## config.mk

```make
export PLATFORM = ihp-sg13g2
export DESIGN_NAME = i2c_temp_poller
export DESIGN_NICKNAME = d
export VERILOG_FILES = /design/src/rtl/i2c_temp_poller.sv
export SDC_FILE = /design/constraint.sdc
export NUM_CORES = 1
export LEC_CHECK = 0
export BUFFER_PORTS_ARGS = -buffer_cell sg13g2_buf_2
export CORE_MARGIN = 24
export CORE_UTILIZATION = 59
export CTS_BUF_LIST = sg13g2_buf_8
export DETAILED_ROUTE_END_ITERATION = 7
export PLACE_DENSITY_LB_ADDON = 0.12
export SLEW_MARGIN = 20
export SYNTH_ARGS = -nofsm -noshare
export SYNTH_HDL_FRONTEND = slang
export SYNTH_SLANG_ARGS = --single-unit
```

## constraint.sdc

```tcl
create_clock -name CLK -period 1.4 [get_ports CLK]
set_input_delay 0.14 -clock CLK [delete_from_list [all_inputs] [get_ports CLK]]
set_output_delay 0.14 -clock CLK [all_outputs]
set_load 0.01 [all_outputs]
```

## src/rtl/i2c_temp_poller.sv

```systemverilog
// i2c_temp_poller: transaction sequencer sitting in front of the byte-level I2C
// master. Periodically reads the 13-bit temperature from the on-board sensor
// (pointer write 0x00, repeated start, 2-byte read) and publishes it.
// Optional feature macro: TEMP_ALARM_EN (registered over-temperature alarm).
module i2c_temp_poller #(
  parameter logic [6:0]  DEV_ADDR       = 7'h4B,
  parameter int unsigned POWERUP_CYCLES = 100_000_000,
  parameter int unsigned POLL_CYCLES    = 25_000_000,
  parameter int unsigned TIMEOUT_CYCLES = 200_000,
  parameter logic [12:0] ALARM_LEVEL    = 13'h0320
) (
  input  logic        CLK,
  input  logic        SRST,
  input  logic        I2C_DONE_I,
  input  logic        I2C_ERR_I,
  input  logic [7:0]  I2C_D_I,
  output logic        I2C_STB_O,
  output logic        I2C_MSG_O,
  output logic [7:0]  I2C_A_O,
  output logic [7:0]  I2C_D_O,
  output logic [12:0] TEMP_O,
  output logic        TEMP_VLD_O,
  output logic        ERR_O,
  output logic        BUSY_O,
  output logic        ALARM_O
);

  localparam int unsigned MAX_AB  = (POWERUP_CYCLES > POLL_CYCLES) ? POWERUP_CYCLES : POLL_CYCLES;
  localparam int unsigned MAX_CYC = (MAX_AB > TIMEOUT_CYCLES) ? MAX_AB : TIMEOUT_CYCLES;
  localparam int unsigned CW      = (MAX_CYC > 2) ? $clog2(MAX_CYC) : 1;

  localparam logic [CW-1:0] PWRUP_LOAD = CW'(POWERUP_CYCLES - 1);
  localparam logic [CW-1:0] POLL_LOAD  = CW'(POLL_CYCLES - 1);
  localparam logic [CW-1:0] TO_LOAD    = CW'(TIMEOUT_CYCLES - 1);

  typedef enum logic [2:0] {
    ST_PWRUP,
    ST_PTR,
    ST_RD_MSB,
    ST_RD_LSB,
    ST_PUBLISH,
    ST_FAIL,
    ST_WAIT
  } state_t;

  state_t         state;
  logic [CW-1:0]  cnt;      // wait counter in PWRUP/WAIT, watchdog in transaction states
  logic [7:0]     msb;
  logic [4:0]     lsb_hi;

`ifndef TEMP_ALARM_EN
  logic unused_alarm_level;
  assign unused_alarm_level = ^ALARM_LEVEL;
  assign ALARM_O = 1'b0;
`endif

  // Poll sequencer: single registered FSM driving every output.
  always_ff @(posedge CLK) begin
    if (SRST) begin
      state      <= ST_PWRUP;
      cnt        <= PWRUP_LOAD;
      msb        <= '0;
      lsb_hi     <= '0;
      I2C_STB_O  <= 1'b0;
      I2C_MSG_O  <= 1'b0;
      I2C_A_O    <= '0;
      I2C_D_O    <= '0;
      TEMP_O     <= '0;
      TEMP_VLD_O <= 1'b0;
      ERR_O      <= 1'b0;
      BUSY_O     <= 1'b0;
`ifdef TEMP_ALARM_EN
      ALARM_O    <= 1'b0;
`endif
    end else begin
      TEMP_VLD_O <= 1'b0;
      case (state)
        // Power-up and inter-poll waits share the same entry into ST_PTR.
        ST_PWRUP, ST_WAIT: begin
          if (cnt == '0) begin
            state     <= ST_PTR;
            cnt       <= TO_LOAD;
            I2C_STB_O <= 1'b1;
            I2C_MSG_O <= 1'b1;
            I2C_A_O   <= {DEV_ADDR, 1'b0};
            I2C_D_O   <= 8'h00;
            BUSY_O    <= 1'b1;
          end else begin
            cnt <= cnt - 1'b1;
          end
        end
        ST_PTR: begin
          if (I2C_DONE_I) begin
            cnt       <= TO_LOAD;
            I2C_MSG_O <= 1'b0;
            if (I2C_ERR_I) begin
              state     <= ST_FAIL;
              I2C_STB_O <= 1'b0;
            end else begin
              state   <= ST_RD_MSB;
              I2C_A_O <= {DEV_ADDR, 1'b1};
            end
          end else if (cnt == '0) begin
            state     <= ST_FAIL;
            I2C_STB_O <= 1'b0;
            I2C_MSG_O <= 1'b0;
          end else begin
            cnt <= cnt - 1'b1;
          end
        end
        ST_RD_MSB: begin
          if (I2C_DONE_I) begin
            cnt       <= TO_LOAD;
            I2C_STB_O <= 1'b0;
            if (I2C_ERR_I) begin
              state <= ST_FAIL;
            end else begin
              state <= ST_RD_LSB;
              msb   <= I2C_D_I;
            end
          end else if (cnt == '0) begin
            state     <= ST_FAIL;
            I2C_STB_O <= 1'b0;
          end else begin
            cnt <= cnt - 1'b1;
          end
        end
        // Master NACKs the final byte itself, so ERR is not meaningful here.
        ST_RD_LSB: begin
          if (I2C_DONE_I) begin
            cnt    <= TO_LOAD;
            state  <= ST_PUBLISH;
            lsb_hi <= I2C_D_I[7:3];
          end else if (cnt == '0) begin
            state <= ST_FAIL;
          end else begin
            cnt <= cnt - 1'b1;
          end
        end
        ST_PUBLISH: begin
          state      <= ST_WAIT;
          cnt        <= POLL_LOAD;
          TEMP_O     <= {msb, lsb_hi};
          TEMP_VLD_O <= 1'b1;
          ERR_O      <= 1'b0;
          BUSY_O     <= 1'b0;
`ifdef TEMP_ALARM_EN
          ALARM_O    <= ($signed({msb, lsb_hi}) >= $signed(ALARM_LEVEL));
`endif
        end
        ST_FAIL: begin
          state     <= ST_WAIT;
          cnt       <= POLL_LOAD;
          I2C_STB_O <= 1'b0;
          I2C_MSG_O <= 1'b0;
          ERR_O     <= 1'b1;
          BUSY_O    <= 1'b0;
        end
        default: begin
          state <= ST_PWRUP;
          cnt   <= PWRUP_LOAD;
        end
      endcase
    end
  end

endmodule

```

==> reports/results.txt, run 1 <==
The flow ran to the end, but the final reports show violations. The final reports fail on fanout limit. The boundary pin count came out at 47. The start of the worst register-to-register path is cnt[12]. The signal on the critical path passes through nor4_2 -> nand4_1 -> buf_2 -> buf_1 -> nor4_1 -> xnor2_1 -> o21ai_1. For this design, the CTS-stage hold fixing added 0 buffers. Setup repair after global routing left no endpoint under its margin. Leaving out fill and tap cells, the most frequent cells in the layout are dfrbpq_1, tiehi, buf_2, o21ai_1, buf_1. Setup violations remaining at the end of the flow were counted as 0. The cell count of the worst reg-to-reg path was 7. The overall global routing resource usage was 0.0691; the cell count of the worst hold path was 2.

The clock period could shrink to 1290 ps. The tools report the end of the worst register-to-register path as cnt[24]. The clock input transition at the sequential cells of the worst setup and hold paths came out at 30 ps. The number of vias in the routed layout is 2,585.

The gate count of the mapped netlist is 351, and the fraction of layout cells with a size suffix above 1 is 0.138. The clock net in this run drives a total of 63 sinks. The worst hold path begins at SRST. The cell area that synthesis handed to floorplanning was 5790 sq um. The number of global-route vias before repair is 2,663, and the detailed-routed wire length on Metal3 is 4.64 mm. The worst setup path is launched from a register. For the effective utilization at floorplan, the log shows 0.620. On the critical path the largest part of the delay comes from simple AND/OR/NAND/NOR gates. The number of hold violations in the final report is 0.

In the post-synthesis netlist, the biggest area contributors are dfrbpq_1, o21ai_1, a21oi_1. The minimum setup slack in the final design came out at 107 ps. At the worst endpoint, the required time is 1490 ps. Clock tree synthesis selected as its root buffer the cell buf_8. The endpoint type of the worst setup path was a register.

The floorplan die height is 147 microns, and the number of register bits inferred by synthesis is 63. During placement, the flow inserted port buffers numbering 34. The number of clock buffers added by TritonCTS is 17.

The longest clock path from root to sink contains 2 buffers. The setup slack on the worst flop-to-flop path is 110 ps. For this run, the detailed router's first-pass iteration total came to 4. In this run the power density over the cells is 547 nW/um^2. For the final number of max-transition violations, the log shows 0. The overall die width is 147 microns, and the remaining global-route overflow is 0. The run gives 0.833 as the remaining max-slew budget at the tightest pin. The first global-routing pass estimated 16.7 mm of wire. The path type of the worst setup path is reg -> reg. Summed negative setup slack over all endpoints: 0 ps.

For this run, design rule violations remaining after detail routing come to 0. Total die area: 21,600 sq um. The final RePlAce weighted congestion is 0.505, and the max-fanout violation count is 1. In this run the remaining antenna-violating nets after routing total 0. VDD sags by at most 5.91 mV. The later pin in the worst-skew pair is clocked with a latency of 220 ps. The critical path contains buffers and inverters numbering 2 combined. Entering global routing, the biggest net connects 17 pins. The number of DRC markers in iteration 0 was 141. The tools report the maximum clock skew at final layout as 3.01 ps.

The net count reported at finish came out at 492. Counting distinct cell types in the post-synthesis netlist gives 35. In the routed layout, each cell is associated on average with a via count of 5.40.

After detailed placement, the total cell area comes to 6620 sq um. On the worst path, the slowest cell contributes a delay of 230 ps. The routed design has 10.5 mm of wire. Tap cell instance count: 0. The tightest hold margin was 80.3 ps; the wire length on Metal2 was 5.63 mm. Max-cap violations in this run came to 0. For this design the static power due to leakage is 180 nW. The largest individual stage delay along the critical path comes from the cell nor4_2. The endpoint of the worst hold path was state[1]. TritonCTS built the clock tree. In this run the worst hold path is classified as in -> reg.

Summed over all nets, the half-perimeter wirelength after detailed placement is 8.22 mm. The pin slew with the least headroom to its limit was 419 ps. The count of warnings emitted by yosys came out at 1.

The tools report the share of the core filled with cells as 0.756. The cell type with the largest total area after synthesis is dfrbpq_1. The routed length per instance came out at 21.8 microns.

The period utilization was 0.923; the share of the synthesized area in the top cell type was 0.533. OpenSTA, run right after detailed placement, puts the worst setup slack at 102 ps. For the core outline area, the log shows 9340 sq um. Summed over all nets, wire length on Metal4 after detailed routing comes to 189 microns. The initial antenna violation count was 0; the post-synthesis average cell area was 16.5 sq um.

The number of antenna diodes in the final layout is 0. The finished cells cover 7060 sq um. Sequential-to-total area share from yosys stat: 0.533. The area added between synthesis and finish came out at 21.9%.

The highest net fanout along the worst path came out at 7. The total number of H-tree levels was 4; the row count was 25. For this run, the top clock speed supported by timing is 0.773 GHz.

At the worst endpoint, the arrival time is 1390 ps.
## cell families after synthesis
family,after synthesis,share of synthesized area
AND/OR/NAND/NOR,128,0.213
AO/OA/AOI/OAI,84,0.141
buffers and inverters,58,0.0705
other,2,0.00251
multiplexers,1,0.00313
XOR/XNOR,15,0.0376
flip-flops,63,0.533
## synth_stat cells, drive strengths merged
| master | number |
|---|---|
| nand3 | 5 |
| o21ai | 34 |
| nor2b | 8 |
| xnor2 | 11 |
| tiehi | 1 |
| and4 | 1 |
| buf | 31 |
| xor2 | 4 |
| nand3b | 3 |
| inv | 27 |
| nor2 | 16 |
| and2 | 10 |
| nand2 | 28 |
| nand4 | 2 |
| dfrbpq | 63 |
| nor3 | 11 |
| mux2 | 1 |
| a21oi | 29 |
| nor4 | 10 |
| tielo | 1 |
| a221oi | 2 |
| or4 | 3 |
| and3 | 2 |
| or2 | 6 |
| or3 | 2 |
| a22oi | 15 |
| a21o | 4 |
| nand2b | 21 |
## how the worst max path moves through the flow
stage / startpoint / endpoint / slack (ps) / depth (start not counted)
floorplan: cnt[0] / cnt[16] / 260 / 5
global placement: cnt[0] / I2C_STB_O / 140 / 5
detailed placement: cnt[24] / cnt[1] / 100 / 5
CTS: cnt[24] / cnt[16] / 90 / 5
global route: cnt[0] / cnt[15] / 4 / 7
finish: cnt[12] / cnt[24] / 110 / 7
## what timing repair did
| action | 4_1_cts | 5_1_grt |
|---|---|---|
| gates resized for setup | 0 | 1 |
| setup buffers | 0 | 3 |
| endpoints found under the setup margin | 0 | 13 |
## final cells by class
type / instances / area, sq um
multi-input combinational: 228 / 2290
clock buffer: 17 / 401
tie: 75 / 544
sequential: 63 / 3090
inverter: 27 / 152
fill: 420 / 2280
clock inverter: 1 / 5.44
timing repair buffer: 68 / 582
## worst reg2reg max path: cells and delay by family, from the launching register on
| kind | cells | stage delay [ps] |
|---|---|---|
| simple gates | 3 | 510 |
| xor+xnor | 1 | 130 |
| flops | 1 | 210 |
| compound gates | 1 | 60 |
| buf+inv | 2 | 270 |
## through the flow
stage	power [mW]	cells
2_1_floorplan	2.48	424
3_3_place_gp	2.51	458
3_5_place_dp	2.51	458
4_1_cts	3.87	476
5_1_grt	3.97	479
6_report	3.86	479
## metal layers
metal / global-route usage / part of all wire / vias to the layer above
Metal1: - / - / 1409
Metal2: 0.176 / 0.54 / 1145
Metal3: 0.108 / 0.44 / 31
Metal4: 0 / 0.018 / 0
Metal5: 0 / 0 / -
## state kept, by name, indices dropped and copies added, names as in the netlist
register and count:
cnt 27, TEMP_O 13, I2C_A_O 2, lsb_hi 5, I2C_MSG_O 1, state 3, BUSY_O 1, ERR_O 1
msb 8, TEMP_VLD_O 1, I2C_STB_O 1
## report_power, final
part	internal, mW	switching, mW	total [mW]
Sequential	2.38	0.0101	2.39
Combinational	0.0332	0.0704	0.104
Clock	0.882	0.484	1.37
Total	3.30	0.565	3.86
(Power assumes the default switching activity.)
==> inputs of run 2 (changes only) <==
--- a/config.mk
+++ b/config.mk
@@ -10,6 +10,7 @@
 export CORE_UTILIZATION = 59
 export CTS_BUF_LIST = sg13g2_buf_8
 export DETAILED_ROUTE_END_ITERATION = 7
+export HOLD_SLACK_MARGIN = 0.1
 export PLACE_DENSITY_LB_ADDON = 0.12
 export SLEW_MARGIN = 20
 export SYNTH_ARGS = -nofsm -noshare
==> run 2 against run 1 <==
Net effect: clock power barely moved; the run still ends with fanout limit unresolved; sequential share of layout area shrank 0.70 points; die area is the same; first-iteration DRC count up 3.5%; register-to-register slack is essentially flat; design area grew 1.6%; wire length increased by 0.76%; clock skew up 0.57 ps; final cell count rose by 1.5%; critical path type unchanged; combinational power rose by 11%; clock-buffer cell count stayed put.
==> reports/results.txt, run 2 (synthesis gave the netlist of run 1 again) <==
For this run the aggregate overflow at the end of global routing stands at 0. The tools report the total of max-cap violations as 0. The clock arrives with 3.58 ps of skew.

Largest net degree at the start of global routing: 17. The floorplan step defined a die boundary enclosing 21,600 sq um. The worst setup path is launched from a register.

For flop-to-flop paths, the worst setup slack is 100 ps. The tools report the count of fill cells added during filler insertion as 405. The H-tree generated during clock tree synthesis spans 4 levels. Counting along the longest clock path gives a buffer depth of 2. The max-fanout violation count came out at 1. The logs give 6620 sq um for the cell area after placement and 157 microns for the total Metal4 wirelength after detailed routing. The final reports fail on fanout limit. Number of port buffers: 34.

The overall die width is 147 microns, and the clock input transition at the sequential cells of the worst setup and hold paths is 30 ps. The count of cells in the finished layout, fillers not included, comes to 486. TritonCTS built the clock tree.

The final number of max-transition violations was 0; the detailed-routed wire length on Metal3 was 4.61 mm. The boundary pin count came out at 47. The initial antenna violation count is 0. The register with the most flip-flops in the layout has 27 of them. For the remaining max-slew budget at the tightest pin, the log shows 0.831.

For this run, the detailed router's first-pass iteration total came to 4. In this run the vertical extent of the chip is 147 microns. The number of antenna-violating nets in the routed design was 0.

At the pin with the least slew margin, the transition time is 424 ps. In the routed layout, each cell is associated on average with a via count of 5.39. In the layout the commonest cells are dfrbpq_1, tiehi, buf_2, o21ai_1, buf_1. The effective utilization at floorplan is 0.620, and the leakage power is 177 nW. The startpoint identified for the worst hold timing path is I2C_D_I[7].

The delay of the slowest critical-path stage is 220 ps, and the net count reported at finish is 499. The area added between synthesis and finish was 23.9%; the summed negative setup slack over all endpoints was 0 ps. After the first detailed-routing iteration, the DRC count stood at 146. In this run the worst setup path begins at cnt[0]. The path type of the worst setup path was reg -> reg. In the final layout, the registers with the most flip-flops are cnt x27, TEMP_O x13, msb x8. The tools report the end of the worst register-to-register path as cnt[14]. The row count came out at 25. Data on the critical path arrives at its endpoint at 1380 ps. The fraction of layout cells with a size suffix above 1 was 0.136; the total number of clock tree sinks was 63. The worst setup path is captured at a register. The root buffer cell chosen for the clock tree is buf_8. The first-pass GRT wire length was 16.9 mm.

In the routed design, unresolved DRC markers number 0. Traced cell by cell, the critical path runs through nor4_2 -> nand3b_1 -> buf_4 -> buf_1 -> nor3_1 -> xnor2_1 -> o21ai_1. The routed layout has 2,618 vias. Once placement completed, the tool counted placed cells totaling 458. cnt holds more flip-flops than any other register. The core outline area was 9340 sq um; the number of global-route vias before repair was 2,694. The number of buffers created by CTS is 17. The clock reaches the later pin of the worst-skew pair after 220 ps. The clock period minus worst slack is 1300 ps, and the overall global routing resource usage is 0.0699. The tools report the end of the critical path as cnt[14]. The path class of the tightest hold or removal check is in -> reg. Across the VDD grid, the largest voltage drop is 5.91 mV.

During tapcell insertion the tool placed 0 well taps. Setup violations remaining at the end of the flow were counted as 0. Static timing analysis puts the maximum clock frequency at 0.772 GHz. For the worst flop-to-flop path, the logic depth is 7. The tools report the start of the worst register-to-register path as cnt[0].

The number of hold violations in the final report was 0; the final RePlAce weighted congestion was 0.505. Cell at the slowest stage of the critical path: dfrbpq_1. For this block, the routed nets add up to 10.5 mm of wire.

Dividing the detail-routed wire length by the instance count gives 21.7 microns. The post-DP HPWL was 8.22 mm; the power per cell area was 540 nW/um^2. In this run the worst path has a maximum fanout of 8.

For the worst setup path, the data required time is 1480 ps. Once layout is done, the placed cells without fillers occupy 7180 sq um. The run gives 5.76 mm as the wire length on Metal2. The run finished, with violations left. The period utilization works out to 0.925. The number of antenna diodes in the final layout is 0. Setup repair after global routing left no endpoint under its margin.
==> run 2: cell count changes in the layout (fill, tap and decap cells not counted), sizes merged <==
| cell | before | now |
|---|---|---|
| dlygate4sd3 | 0 | 7 |
==> run 2: worst max-delay path, delay by kind of cell, from the launching register on <==
family / cells / cell delay (ps)
AO/OA/AOI/OAI: 1 / 100
flip-flops: 1 / 220
buffers and inverters: 2 / 220
XOR/XNOR: 1 / 100
AND/OR/NAND/NOR: 3 / 510
==> run 2: per-stage QoR <==
stage          total power [mW]  utilization  setup slack (ps)  hold WS (ps)
6_report                   3.87        0.768               105           116
5_1_grt                    3.99        0.768              3.71           113
4_1_cts                    3.88        0.765              86.5           107
3_5_place_dp               2.51        0.709               102           293
3_3_place_gp               2.51        0.709               137           287
2_1_floorplan              2.48            -               262           246
==> run 2: per-layer routing <==
metal,track usage,up-vias,part of all wire
Metal5,0,-,0
Metal3,0.108,33,0.44
Metal1,-,1426,-
Metal4,0,0,0.015
Metal2,0.179,1159,0.55
==> run 2: area by class of cell <==
cell class / instances / area [sq um] / area share
Sequential cell: 63 / 3090 / 0.430
Multi-Input combinational cell: 228 / 2290 / 0.319
Timing Repair Buffer: 75 / 697 / 0.0971
Tie cell: 75 / 544 / 0.0759
Clock buffer: 17 / 401 / 0.0559
Inverter: 27 / 152 / 0.0212
Clock inverter: 1 / 5.44 / 0.000759
==> run 2: power by group <==
group / internal, mW / switching [mW]
Clock: 0.882 / 0.484
Combinational: 0.0436 / 0.0717
Sequential: 2.38 / 0.0102
==> run 2: worst min path at each step <==
stage,to,slack [ps],cells past startpoint
floorplan,lsb_hi[0],250,2
global placement,TEMP_O[1],290,2
detailed placement,TEMP_O[10],290,2
CTS,msb[5],110,3
global route,msb[5],110,3
finish,msb[7],120,3
==> run 2: timing repair <==
item / in CTS / in global routing
hold buffers: 7 / 0
setup endpoints to repair: 0 / 13
hold endpoints to repair: 8 / 0
resized for setup: 0 / 1
setup buffers: 0 / 3
==> inputs of run 3 (changes only) <==
--- a/config.mk
+++ b/config.mk
@@ -5,6 +5,7 @@
 export SDC_FILE = /design/constraint.sdc
 export NUM_CORES = 1
 export LEC_CHECK = 0
+export ABC_AREA = 1
 export BUFFER_PORTS_ARGS = -buffer_cell sg13g2_buf_2
 export CORE_MARGIN = 24
 export CORE_UTILIZATION = 59
==> run 3 against run 2 <==
Net effect: global-route usage rose by 0.22 points; largest power group unchanged; worst setup slack got worse by 360 ps; register-to-register slack got worse by 360 ps; the flow finishes with violations (fanout limit, setup timing).
==> reports/results.txt, run 3 <==
The design draws 3.94 mW. The library cell used as clock root buffer is buf_8. The combinational share of power is 0.026, and the switching part of the total is 0.160.

After legalization and detailed placement, the total HPWL measured 8.12 mm. The sequential cell fraction of total power is 0.602. Walking the worst path, the cells encountered are nor2_2 -> nand4_1 -> nor3_2 -> nand4_1 -> nor3_2 -> nand4_1 -> buf_2 -> nand2_2 -> nand2_2 -> buf_8 -> buf_1 -> o21ai_1 -> a21oi_1. In the layout the commonest cells are inv_1, tiehi, dfrbpq_1, buf_1, nand2_1. STA classifies the critical path endpoint as a register. In the routed layout, each cell is associated on average with a via count of 5.05. The final reports fail on fanout limit, setup timing. The summed negative setup slack over all endpoints came out at -6180 ps. The most numerous cell type found on the critical path is nand4_1. Setup violations remaining at the end of the flow were counted as 35.

The overall die width is 147 microns, and the total number of clock tree sinks is 63. TritonCTS built the clock tree. The tools report the minimum setup slack in the final design as -255 ps.

The tools report the effective utilization at floorplan as 0.623. The boundary pin count was 47; the cell area after placement was 6880 sq um. For the final antenna diode count, the log shows 0. The maximum clock skew at final layout came out at 6.74 ps. The internal power component came out at 3.31 mW. Measured along the y axis, the die boundary spans 147 microns. Number of global-route vias before repair: 2,977. Net count reported at finish: 590.

Setup repair after global routing could not meet its margin everywhere. The pre-antenna-repair detailed-routing pass consisted of 4 iterations. For the detailed-route DRC error count, the log shows 0. The number of hold violations in the final report was 0.

The routed layout has 2,983 vias. The core region is 9340 sq um. Counting the buffers created by CTS gives 17. The tool flagged a number of max-cap violations equal to 0. The library cell used most frequently in the layout, excluding fill and tap cells, is inv_1. The final non-filler cell area was 7750 sq um.

Dividing total power by cell area gives a power density of 509 nW/um^2. Yosys attributes the largest share of cell area to dfrbpq_1, nand2_1, o21ai_1. The run gives 153 nW as the leakage power. The clock latency on the worst-skew pair was 230 ps. Number of register bits inferred by synthesis: 63. The top register by number of flip-flops was cnt. The total die area was 21,700 sq um. Path type of the worst setup path: reg -> reg. The share of the synthesized area in the top cell type was 0.530. The number of port buffers came out at 34. The flow ran to the end, but the final reports show violations. The area added between synthesis and finish came out at 33.1%.

The clock input transition at the sequential cells of the worst setup and hold paths came out at 30 ps. After detailed routing, the average wire length per cell comes to 19.8 microns. The total wire length is 11.7 mm, and the count of fill cells added during filler insertion is 370. For the pin with the worst max-slew slack, the measured transition is 234 ps. The most used flip-flop cell after synthesis is dfrbpq_1. The tools report the max-fanout violation count as 1. The deepest clock path buffer count came out at 2. The power share of the clock group was 0.372; the remaining global-route overflow was 0.

In this run the power spent charging and discharging nets is 0.630 mW. Counting distinct cell types in the post-synthesis netlist gives 26. The gate count of the mapped netlist was 407; the delay of the slowest critical-path stage was 190 ps. The fmax came out at 0.604 GHz. Summing every instance area after synthesis gives 5820 sq um. The slowest stage of the critical path is the nand4_1 cell. The run gives 0 as the initial antenna violation count.

The logs give 25 for the row count and 1500 ps for the required time at the endpoint of the critical path. The highest net fanout along the worst path is 8, and the maximum vdd ir drop is 11.4 mV. The fraction of layout cells with a size suffix above 1 is 0.208. Counting instances in the post-synthesis netlist gives the leading cell types as nand2_1, dfrbpq_1, inv_1.

The sequential-to-total area share from yosys stat was 0.530. Period utilization: 1.18. For this block, the initial DRC count from the detailed router was 249. In this run the number of H-tree levels came out at 4.

The final number of max-transition violations was 0; the final RePlAce weighted congestion was 0.527. The tools report the remaining max-slew budget at the tightest pin as 0.907. Most common cell in the synthesized netlist: nand2_1.

The register with the most flip-flops in the layout has 27 of them. The tools report the number of antenna-violating nets in the routed design as 0. In the final layout, the registers with the most flip-flops are cnt x27, TEMP_O x13, msb x8. For the first-pass GRT wire length, the log shows 17.6 mm. The min-delay analysis places its worst path in the category in -> reg.

The largest net degree at the start of global routing was 17; the post-synthesis average cell area was 14.3 sq um. For the overall global routing resource usage, the log shows 0.0721. The smallest clock period supported by the final layout is computed as 1660 ps. The logs give 0 for the tap cell instance count and 1 for the count of warnings emitted by yosys. Summed over all instances, the cell type with the most area after synthesis is dfrbpq_1. STA classifies the critical path startpoint as a register.

At the worst endpoint, the arrival time is 1760 ps.
==> run 3: changes by cell type in the layout (fill, tap and decap cells not counted), moves of 8 or more <==
cell and delta:
nand2_2 +37, inv_1 +47, and2_1 -10, o21ai_1 +12
nor2_1 +17, nand2_1 +28, buf_1 +26, nand2b_1 -17
nor2_2 +8, a22oi_1 -15
==> run 3: layout make-up <==
class	count	area, sq um	area share
Clock buffer	17	401	0.0517
Clock inverter	15	81.6	0.0105
Inverter	62	343	0.0443
Multi-Input combinational cell	255	2370	0.305
Sequential cell	63	3090	0.399
Tie cell	75	544	0.0702
Timing Repair Buffer	104	924	0.119
==> run 3: worst max-delay path, delay by kind of cell (launching register included) <==
| kind | cells | cell delay [ps] |
|---|---|---|
| and+or+nand+nor | 8 | 940 |
| buffers and inverters | 3 | 290 |
| DFF | 1 | 180 |
| AOI/OAI and AO/OA | 2 | 110 |
==> run 3: logic make-up after synthesis <==
group,after synthesis,synth area share
buffers and inverters,87,0.0935
AOI/OAI and AO/OA,76,0.119
xor gates and xnor gates,9,0.0224
DFF,63,0.530
and+or+nand+nor,170,0.232
other,2,0.00249
==> run 3: routing by layer <==
layer   wire (microns)  share of wire  track usage
Metal2            6120           0.52        0.179
Metal3            4800           0.41        0.113
Metal4             795          0.068      0.00444
Metal5               7        0.00060            0
==> run 3: path summary, 6_finish.rpt <==
path | start | to | slack, ps | cells past startpoint
setup / recovery | cnt[1] | cnt[12] | -260 | 13
setup reg to reg | cnt[1] | cnt[12] | -260 | 13
hold / removal | I2C_D_I[1] | msb[1] | 120 | 3
hold reg to reg | lsb_hi[3] | TEMP_O[3] | 280 | 2
==> run 3: per-stage QoR <==
| step | cells | util | setup WS [ps] | hold slack (ps) |
|---|---|---|---|---|
| after global placement | 538 | 0.736 | -47.1 | 275 |
| after detailed placement | 538 | 0.736 | -92.7 | 277 |
| after floorplan | 480 | - | -371 | 266 |
| after CTS | 574 | 0.796 | -111 | 115 |
| final | 591 | 0.829 | -255 | 124 |
| after global routing | 591 | 0.829 | -384 | 116 |
==> run 3: repair_timing <==
action / in CTS / in global routing
hold buffers: 0 / 1
endpoints found under the hold margin: 0 / 1
endpoints found under the setup margin: 34 / 35
gates resized for setup: 13 / 43
setup buffers: 4 / 18
pin swaps: 6 / 9
==> run 3: power by group through the flow <==
stage / Clock [mW] / Sequential [mW] / Combinational, mW
final: 1.47 / 2.37 / 0.101
after global placement: 0 / 2.39 / 0.0807
after detailed placement: 0 / 2.39 / 0.0810
after global routing: 1.58 / 2.37 / 0.114
after floorplan: 0 / 2.39 / 0.0584
after CTS: 1.50 / 2.37 / 0.0816
